### src/rtl/clock_input_conditioner.sv
// Button front end for the clock sequencer: synchronise, debounce and auto-repeat
// the two set-buttons, and derive the Tick time base (frozen while a button is held).

module clock_input_conditioner_chan #(
    parameter int DEBOUNCE_CYCLES = 1024,
    parameter int REPEAT_DELAY    = 16384,
    parameter int REPEAT_RATE     = 4096
) (
    input  logic Clock,
    input  logic nReset,
    input  logic btn_i,
    output logic level_o,
    output logic pulse_o
);
    localparam int DC_W   = (DEBOUNCE_CYCLES > 1) ? $clog2(DEBOUNCE_CYCLES) : 1;
    localparam int RC_MAX = (REPEAT_DELAY > REPEAT_RATE) ? REPEAT_DELAY : REPEAT_RATE;
    localparam int RC_W   = (RC_MAX > 1) ? $clog2(RC_MAX) : 1;

    localparam logic [DC_W-1:0] DC_LAST    = DC_W'(DEBOUNCE_CYCLES - 1);
    localparam logic [RC_W-1:0] DELAY_LAST = RC_W'(REPEAT_DELAY - 1);
    localparam logic [RC_W-1:0] RATE_LAST  = RC_W'(REPEAT_RATE - 1);

    typedef enum logic [1:0] {
        IDLE   = 2'd0,
        DELAY  = 2'd1,
        REPEAT = 2'd2
    } state_e;

    logic            sync1_q, sync2_q;
    logic            level_q, level_d;
    logic [DC_W-1:0] dc_q, dc_d;
    state_e          state_q, state_d;
    logic [RC_W-1:0] rc_q, rc_d;
    logic            pulse_q, pulse_d;

    always_ff @(posedge Clock or negedge nReset) begin
        if (!nReset) begin
            sync1_q <= 1'b0;
            sync2_q <= 1'b0;
            level_q <= 1'b0;
            dc_q    <= '0;
            state_q <= IDLE;
            rc_q    <= '0;
            pulse_q <= 1'b0;
        end else begin
            sync1_q <= btn_i;
            sync2_q <= sync1_q;
            level_q <= level_d;
            dc_q    <= dc_d;
            state_q <= state_d;
            rc_q    <= rc_d;
            pulse_q <= pulse_d;
        end
    end

    // Any sample that agrees with the accepted level restarts the stability count.
    always_comb begin
        level_d = level_q;
        dc_d    = dc_q;
        if (sync2_q == level_q) begin
            dc_d = '0;
        end else if (dc_q == DC_LAST) begin
            level_d = sync2_q;
            dc_d    = '0;
        end else begin
            dc_d = dc_q + 1'b1;
        end
    end

    // Release is tested before the terminal count so it wins over a due pulse.
    always_comb begin
        state_d = state_q;
        rc_d    = rc_q;
        pulse_d = 1'b0;
        case (state_q)
            IDLE: begin
                rc_d = '0;
                if (level_q) begin
                    pulse_d = 1'b1;
                    state_d = DELAY;
                end
            end
            DELAY: begin
                if (!level_q) begin
                    state_d = IDLE;
                    rc_d    = '0;
                end else if (rc_q == DELAY_LAST) begin
                    pulse_d = 1'b1;
                    rc_d    = '0;
                    state_d = REPEAT;
                end else begin
                    rc_d = rc_q + 1'b1;
                end
            end
            REPEAT: begin
                if (!level_q) begin
                    state_d = IDLE;
                    rc_d    = '0;
                end else if (rc_q == RATE_LAST) begin
                    pulse_d = 1'b1;
                    rc_d    = '0;
                end else begin
                    rc_d = rc_q + 1'b1;
                end
            end
            default: begin
                state_d = IDLE;
                rc_d    = '0;
            end
        endcase
    end

    assign level_o = level_q;
    assign pulse_o = pulse_q;
endmodule

module clock_input_conditioner #(
    parameter int TICK_DIV        = 32768,
    parameter int DEBOUNCE_CYCLES = 1024,
    parameter int REPEAT_DELAY    = 16384,
    parameter int REPEAT_RATE     = 4096
) (
    input  logic Clock,
    input  logic nReset,
    input  logic BtnMin,
    input  logic BtnHour,
    output logic Tick,
    output logic SyncMinOut,
    output logic SyncHourOut,
    output logic SetActive
);
    localparam int PC_W = (TICK_DIV > 1) ? $clog2(TICK_DIV) : 1;
    localparam logic [PC_W-1:0] PC_LAST = PC_W'(TICK_DIV - 1);

    logic            level_min, level_hour, any_level;
    logic [PC_W-1:0] pc_q, pc_d;
    logic            tick_q, tick_d;
    logic            set_active_q;

    clock_input_conditioner_chan #(
        .DEBOUNCE_CYCLES(DEBOUNCE_CYCLES),
        .REPEAT_DELAY   (REPEAT_DELAY),
        .REPEAT_RATE    (REPEAT_RATE)
    ) u_min (
        .Clock  (Clock),
        .nReset (nReset),
        .btn_i  (BtnMin),
        .level_o(level_min),
        .pulse_o(SyncMinOut)
    );

    clock_input_conditioner_chan #(
        .DEBOUNCE_CYCLES(DEBOUNCE_CYCLES),
        .REPEAT_DELAY   (REPEAT_DELAY),
        .REPEAT_RATE    (REPEAT_RATE)
    ) u_hour (
        .Clock  (Clock),
        .nReset (nReset),
        .btn_i  (BtnHour),
        .level_o(level_hour),
        .pulse_o(SyncHourOut)
    );

    assign any_level = level_min | level_hour;

    // Holding the prescaler at zero while setting restarts the time base on release.
    always_comb begin
        pc_d   = pc_q;
        tick_d = 1'b0;
        if (any_level) begin
            pc_d = '0;
        end else if (pc_q == PC_LAST) begin
            pc_d   = '0;
            tick_d = 1'b1;
        end else begin
            pc_d = pc_q + 1'b1;
        end
    end

    always_ff @(posedge Clock or negedge nReset) begin
        if (!nReset) begin
            pc_q         <= '0;
            tick_q       <= 1'b0;
            set_active_q <= 1'b0;
        end else begin
            pc_q         <= pc_d;
            tick_q       <= tick_d;
            set_active_q <= any_level;
        end
    end

    assign Tick      = tick_q;
    assign SetActive = set_active_q;
endmodule

### config.mk
export PLATFORM = ihp-sg13g2
export DESIGN_NAME = clock_input_conditioner
export DESIGN_NICKNAME = d
export VERILOG_FILES = /design/src/rtl/clock_input_conditioner.sv
export SDC_FILE = /design/constraint.sdc
export NUM_CORES = 1
export LEC_CHECK = 0
export BUFFER_PORTS_ARGS = -buffer_cell sg13g2_buf_2
export CORE_MARGIN = 20
export CORE_UTILIZATION = 45
export DETAILED_ROUTE_END_ITERATION = 7
export HOLD_SLACK_MARGIN = 0.02
export PLACE_DENSITY = 0.61
export SLEW_MARGIN = 10
export SYNTH_ARGS = -nofsm -noshare
export SYNTH_HDL_FRONTEND = slang
export SYNTH_SLANG_ARGS = --single-unit
### constraint.sdc
create_clock -name Clock -period 1.1 [get_ports Clock]
set_input_delay 0.22 -clock Clock [delete_from_list [all_inputs] [get_ports Clock]]
set_output_delay 0.22 -clock Clock [all_outputs]
set_load 0.1 [all_outputs]
==> flow_metrics.env, run 1 <==
export IMPL_status="finished with violations"
export IMPL_violations="max-fanout violations"
export IMPL_cap_violations=0
export IMPL_drc=0
export IMPL_power_mw=5.720
export IMPL_slew_violations=0
export IMPL_gp_congestion=0.4596
export IMPL_synth_comb_area_leader="simple AND/OR/NAND/NOR gates"
export IMPL_row_count=32
export IMPL_antenna_found_initial=0
export IMPL_io_buffers=7
export IMPL_yosysMostFrequentCell="dfrbpq_1"
export IMPL_wirelength_um=9326
export IMPL_drive_gt1_share_pct=12.02
export IMPL_die_area_mm2=0.02688
export IMPL_period_minus_slack_ns=1.022
export IMPL_synthMuxAreaShare_pct=6.560
export IMPL_drv_fanout=1
export IMPL_ys_ff_latch=77
export IMPL_synth_seq_area_share_pct=54.55
export IMPL_start_kind="flip-flop"
export IMPL_path_class="flip-flop to flip-flop"
export IMPL_hp_class="input port to asynchronous set/reset pin"
export IMPL_grt_util_metal2_pct=13.13
export IMPL_worstPathArrival_ns=1.22
export IMPL_synth_area_mm2=0.006915
export IMPL_die_x_um=164.0
export IMPL_final_antenna_net_count=0
export IMPL_ys_types=29
export IMPL_synth_nets=385
export IMPL_n_antenna_cell=0
export IMPL_tightest_slew_ns=0.2985
export IMPL_synth_xor_xnor_area_share_pct=5.038
export IMPL_grt_max_degree=17
export IMPL_nets=444
export IMPL_grtUsagemetal3_pct=8.203
export IMPL_htreeDepth=4
export IMPL_drt_iter0_markers=128
export IMPL_final_setup_skew_ns=0.007143
export IMPL_power_density_mw_per_mm2=743.1
export IMPL_clock_latency_ns=0.33
export IMPL_setup_viol=0
export IMPL_leakagePower_nw=490.4
export IMPL_synth_area_top_cells="dfrbpq_1 (55%), mux2_1 (6.6%), nor3_1 (4.6%)"
export IMPL_tap_cell_count=0
export IMPL_synthCells=381
export IMPL_yosysTopAreaCellShare_pct=54.55
export IMPL_clk_path_buf_depth=2
export IMPL_cts_tree="built"
export IMPL_syn_to_final_growth_pct=11.31
export IMPL_timing_rr_start="u_min.rc_q[2]$_DFF_PN0_"
export IMPL_ys_flop_type="dfrbpq_1"
export IMPL_coreArea_mm2=0.01492
export IMPL_fin_crit_sh_pct=92.88
export IMPL_timing_rr_end="u_min.rc_q[5]$_DFF_PN0_"
export IMPL_worstRegToRegCells=6
export IMPL_endpoint_kind="flip-flop"
export IMPL_dr_pass1_iters=4
export IMPL_die_height_um=164.0
export IMPL_rsz0062_at_grt="no"
export IMPL_synth_commonest_cells="dfrbpq_1 (77), nor2_1 (37), nor3_1 (35), inv_1 (27), mux2_1 (25)"
export IMPL_routedWlPerCell_um=21.15
export IMPL_top_usage_layer="Metal2"
export IMPL_path_clk_slew_ns=0.03
export IMPL_track_usage_pct=5.191
export IMPL_via_count=2758
export IMPL_hold_violations=0
export IMPL_syn_area_per_cell_um2=18.15
export IMPL_synth_top_cell_by_area="dfrbpq_1"
export IMPL_fmax_ghz=0.9788
export IMPL_peakVddDrop_uv=11270
export IMPL_cp_max_fo=6
export IMPL_metal4_usage_pct=0
export IMPL_ios=8
export IMPL_place_hpwl_um=6622
export IMPL_overflow=0
export IMPL_root_buffer="buf_4"
export IMPL_avgViaCountPerCell=6.254
export IMPL_grt_pass1_vias=2902
export IMPL_reg2reg_slack_ns=0.08
export IMPL_grt_pass1_wl_um=16420
export IMPL_yosys_area_share_simple_pct=24.40
export IMPL_yosys_warnings=1
export IMPL_final_setup_tns_ns=0
export IMPL_synth_compound_area_share_pct=5.458
export IMPL_final_core_util_pct=51.58
export IMPL_start_util_pct=46.34
export IMPL_cts_sinks=77
export IMPL_required_ns=1.30
export IMPL_cts_buffers=17
export IMPL_slew_headroom_pct=88.09
## power by group
part	internal (mW)	switching [mW]
combinational	0.0352	0.0538
clock	1.10	0.718
sequential	3.79	0.0164
total	4.93	0.788
## placed cells by master (no fill, tap or decap), drive strengths merged, types with 10 or more instances in the layout
master,Yosys,layout
dfrbpq,77,77
buf,13,68
nor3,39,39
nor2,38,38
inv,28,31
mux2,25,25
a21oi,21,21
nand2,17,17
o21ai,15,15
xnor2,14,14
nand3,14,14
or3,13,13
nor4,12,12
nand4,11,11
xor2,10,10
## layer usage
layer	up-vias	wire length (µm)
Metal5	-	0
Metal4	0	119
Metal3	23	4089
Metal2	1232	5117
Metal1	1503	-
## what timing repair did
item                                   4_1_cts  5_1_grt
hold buffers                                 2        0
endpoints found under the hold margin        2        0
resized for setup                            0        2
setup buffers                                0        1
setup endpoints to repair                    0        6
## critical path, cell delays in order (launching register included)
cell and delay, ns:
dfrbpq_1 0.20, nand4_1 0.11, buf_2 0.12, buf_1 0.13, buf_2 0.12, or3_1 0.13, a21oi_1 0.07
## logic make-up (layout without fill, tap and decap cells)
| group | after synthesis | after routing |
|---|---|---|
| AOI/OAI and AO/OA | 40 | 40 |
| and+or+nand+nor | 174 | 174 |
| buffers and inverters | 41 | 101 |
| DFF | 77 | 77 |
| muxes | 25 | 25 |
| xor gates and xnor gates | 24 | 24 |
## sequential cells by signal, indices dropped and copies added (netlist names), 2 cells and up
signal,cells
pc_q,15
u_hour.rc_q,14
u_min.rc_q,14
u_hour.dc_q,10
u_min.dc_q,10
u_hour.state_q,2
u_min.state_q,2
## how the worst max path moves through the flow
stage	start	endpoint	slack, ns	cells after the start
floorplan	u_hour.rc_q[0]$_DFF_PN0_	u_hour.rc_q[11]$_DFF_PN0_	0.12	4
global placement	u_min.rc_q[5]$_DFF_PN0_	u_min.rc_q[12]$_DFF_PN0_	0.1	3
detailed placement	u_hour.rc_q[1]$_DFF_PN0_	u_hour.rc_q[9]$_DFF_PN0_	0.07	5
CTS	u_min.rc_q[2]$_DFF_PN0_	u_min.rc_q[5]$_DFF_PN0_	0.06	6
global route	u_hour.rc_q[6]$_DFF_PN0_	u_hour.rc_q[10]$_DFF_PN0_	0.003	3
finish	u_min.rc_q[2]$_DFF_PN0_	u_min.rc_q[5]$_DFF_PN0_	0.08	6
## layout make-up
type	instances	area [µm²]
timing repair buffer	53	495.3
inverter	28	154.2
sequential	77	3772
multi-input combinational	263	2867
fill	825	7225
clock buffer	17	391.9
clock inverter	3	16.33
## through the flow
step	cells	instance area, µm²	setup WS, ns	hold slack [ns]
after floorplan	381	6915	0.1179	0.1836
after detailed placement	418	7243	0.06993	0.1888
after global placement	417	7236	0.09660	0.1883
final	441	7697	0.07832	0.1430
after CTS	440	7684	0.05735	0.1430
after global routing	441	7697	0.003152	0.1424
Power figures use the tool's default switching activity.
==> run 2: changes to the inputs <==
--- a/config.mk
+++ b/config.mk
@@ -5,7 +5,7 @@
 export SDC_FILE = /design/constraint.sdc
 export NUM_CORES = 1
 export LEC_CHECK = 0
-export BUFFER_PORTS_ARGS = -buffer_cell sg13g2_buf_2
+export BUFFER_PORTS_ARGS = -buffer_cell sg13g2_buf_4
 export CORE_MARGIN = 20
 export CORE_UTILIZATION = 45
 export DETAILED_ROUTE_END_ITERATION = 7
==> flow_metrics.env, run 2 (synthesis gave the netlist of run 1 again) <==
export IMPL_status="finished with violations"
export IMPL_violations="max-fanout violations"
export IMPL_fill_cells=814
export IMPL_routedWlPerCell_um=20.59
export IMPL_period_minus_slack_ns=1.033
export IMPL_ios=8
export IMPL_root_buffer="buf_4"
export IMPL_drt_iter0_markers=84
export IMPL_drive_gt1_share_pct=10.07
export IMPL_cts_sinks=77
export IMPL_worstPathArrival_ns=1.22
export IMPL_stdcell_count=447
export IMPL_dp_slack_ns=0.04965
export IMPL_grt_pass1_wl_um=15760
export IMPL_required_ns=1.29
export IMPL_syn_to_final_growth_pct=11.70
export IMPL_final_setup_tns_ns=0
export IMPL_power_density_mw_per_mm2=737.5
export IMPL_largest_registers="pc_q: 15 flops, u_hour.rc_q: 14 flops, u_min.rc_q: 14 flops"
export IMPL_avgViaCountPerCell=6.237
export IMPL_multi_input_area_mm2=0.002867
export IMPL_largest_register="pc_q"
export IMPL_setup_viol=0
export IMPL_tap_cell_count=0
export IMPL_slew_violations=0
export IMPL_endpoint_kind="flip-flop"
export IMPL_dp_cells=423
export IMPL_setup_ws_ns=0.06709
export IMPL_final_setup_skew_ns=0.003269
export IMPL_fmax_ghz=0.9681
export IMPL_metal4_length_um=63
export IMPL_seqCellArea_mm2=0.003776
export IMPL_switching_share_pct=13.50
export IMPL_cts_tree="built"
export IMPL_start_util_pct=46.34
export IMPL_final_common_cell="dfrbpq_1"
export IMPL_hold_violations=0
export IMPL_io_buffers=7
export IMPL_tightest_slew_ns=0.2463
export IMPL_cp_max_fo=6
export IMPL_hp_class="flip-flop to flip-flop"
export IMPL_track_usage_pct=5.019
export IMPL_seq_power_share_pct=66.9
export IMPL_internal_power_mw=4.927
export IMPL_path_class="flip-flop to flip-flop"
export IMPL_row_count=32
export IMPL_grt_pass1_vias=2882
export IMPL_dr_pass1_iters=4
export IMPL_fin_crit_sh_pct=93.90
export IMPL_metal2_length_um=5100
export IMPL_via_count=2788
export IMPL_grt_max_degree=17
export IMPL_power_clock_fraction_pct=31.6
export IMPL_die_area_mm2=0.02688
export IMPL_combPwrFrac_pct=1.5
export IMPL_nets=450
export IMPL_path_clk_slew_ns=0.03
export IMPL_drc=0
export IMPL_cts_buffers=17
export IMPL_peakVddDrop_uv=8874
export IMPL_power_net_switching_mw=0.7690
export IMPL_clock_latency_ns=0.33
export IMPL_htreeDepth=4
export IMPL_overflow=0
export IMPL_route_top_layer_used="Metal5"
export IMPL_slew_headroom_pct=90.18
export IMPL_clk_path_buf_depth=2
export IMPL_largest_reg_flops=15
export IMPL_layout_common_cells="dfrbpq_1 (75), buf_1 (41), nor2_1 (37)"
export IMPL_antenna_found_initial=0
export IMPL_die_x_um=164.0
export IMPL_leakagePower_nw=489.0
export IMPL_start_kind="flip-flop"
export IMPL_die_height_um=164.0
export IMPL_gp_congestion=0.4602
export IMPL_cap_violations=0
export IMPL_final_antenna_net_count=0
export IMPL_coreArea_mm2=0.01492
export IMPL_metal3WireLength_um=4031
export IMPL_n_antenna_cell=0
export IMPL_wirelength_um=9202
export IMPL_drv_fanout=1
export IMPL_place_hpwl_um=6561
run 2: cell types whose count changed in the layout (fill, tap and decap cells not counted):
cell	delta
dfrbpq_1	-2
buf_1	+16
buf_4	+5
buf_8	-2
buf_2	-13
dfrbpq_2	+2
run 2: final timing paths:
check | from | end | slack [ns] | depth (start not counted)
setup / recovery | u_min.rc_q[1]$_DFF_PN0_ | u_min.rc_q[6]$_DFF_PN0_ | 0.07 | 6
hold / removal | u_hour.sync1_q$_DFF_PN0_ | u_hour.sync2_q$_DFF_PN0_ | 0.21 | 0
setup reg to reg | u_min.rc_q[1]$_DFF_PN0_ | u_min.rc_q[6]$_DFF_PN0_ | 0.07 | 6
hold reg to reg | u_hour.sync1_q$_DFF_PN0_ | u_hour.sync2_q$_DFF_PN0_ | 0.21 | 0
max in group asynchronous | nReset | u_min.rc_q[10]$_DFF_PN0_ | 0.64 | 3
min in group asynchronous | nReset | u_hour.rc_q[7]$_DFF_PN0_ | 0.22 | 2
run 2: metrics by stage:
stage          area, µm²  hold WS (ns)  total power, mW  utilization [%]
2_1_floorplan       6915        0.1836            3.866                -
3_3_place_gp        7261        0.2010            3.927            48.66
3_5_place_dp        7261        0.2050            3.929            48.66
4_1_cts             7702        0.2094            5.754            51.62
5_1_grt             7724        0.2082            5.871            51.76
6_report            7724        0.2072            5.697            51.76
run 2: per-layer routing:
layer | vias up | track usage [%]
Metal2 | 1253 | 12.60
Metal1 | 1516 | -
Metal4 | 2 | 0
Metal3 | 17 | 8.006
Metal5 | - | 0
run 2: power groups by stage:
stage,sequential (mW),clock [mW],combinational [mW]
6_report,3.81,1.80,0.0839
5_1_grt,3.81,1.97,0.0942
4_1_cts,3.81,1.86,0.0865
3_5_place_dp,3.85,0,0.0816
3_3_place_gp,3.85,0,0.0816
2_1_floorplan,3.84,0,0.0218
run 2: worst max-delay path: stages, from the launching register on:
cell	delay, ns
dfrbpq_2	0.20
nand4_1	0.12
buf_2	0.13
buf_2	0.11
buf_1	0.11
or3_1	0.16
a21oi_1	0.08
run 2: cell type report:
type	count	area share [%]
clock buffer	17	5.074
clock inverter	3	0.2114
timing repair buffer	59	6.718
sequential	77	48.88
multi-input combinational	263	37.12
inverter	28	1.997
run 2: timing repair:
action	4_1_cts	5_1_grt
hold endpoints to repair	2	0
hold buffers	2	0
setup endpoints to repair	0	10
resized for setup	0	4
setup buffers	0	2
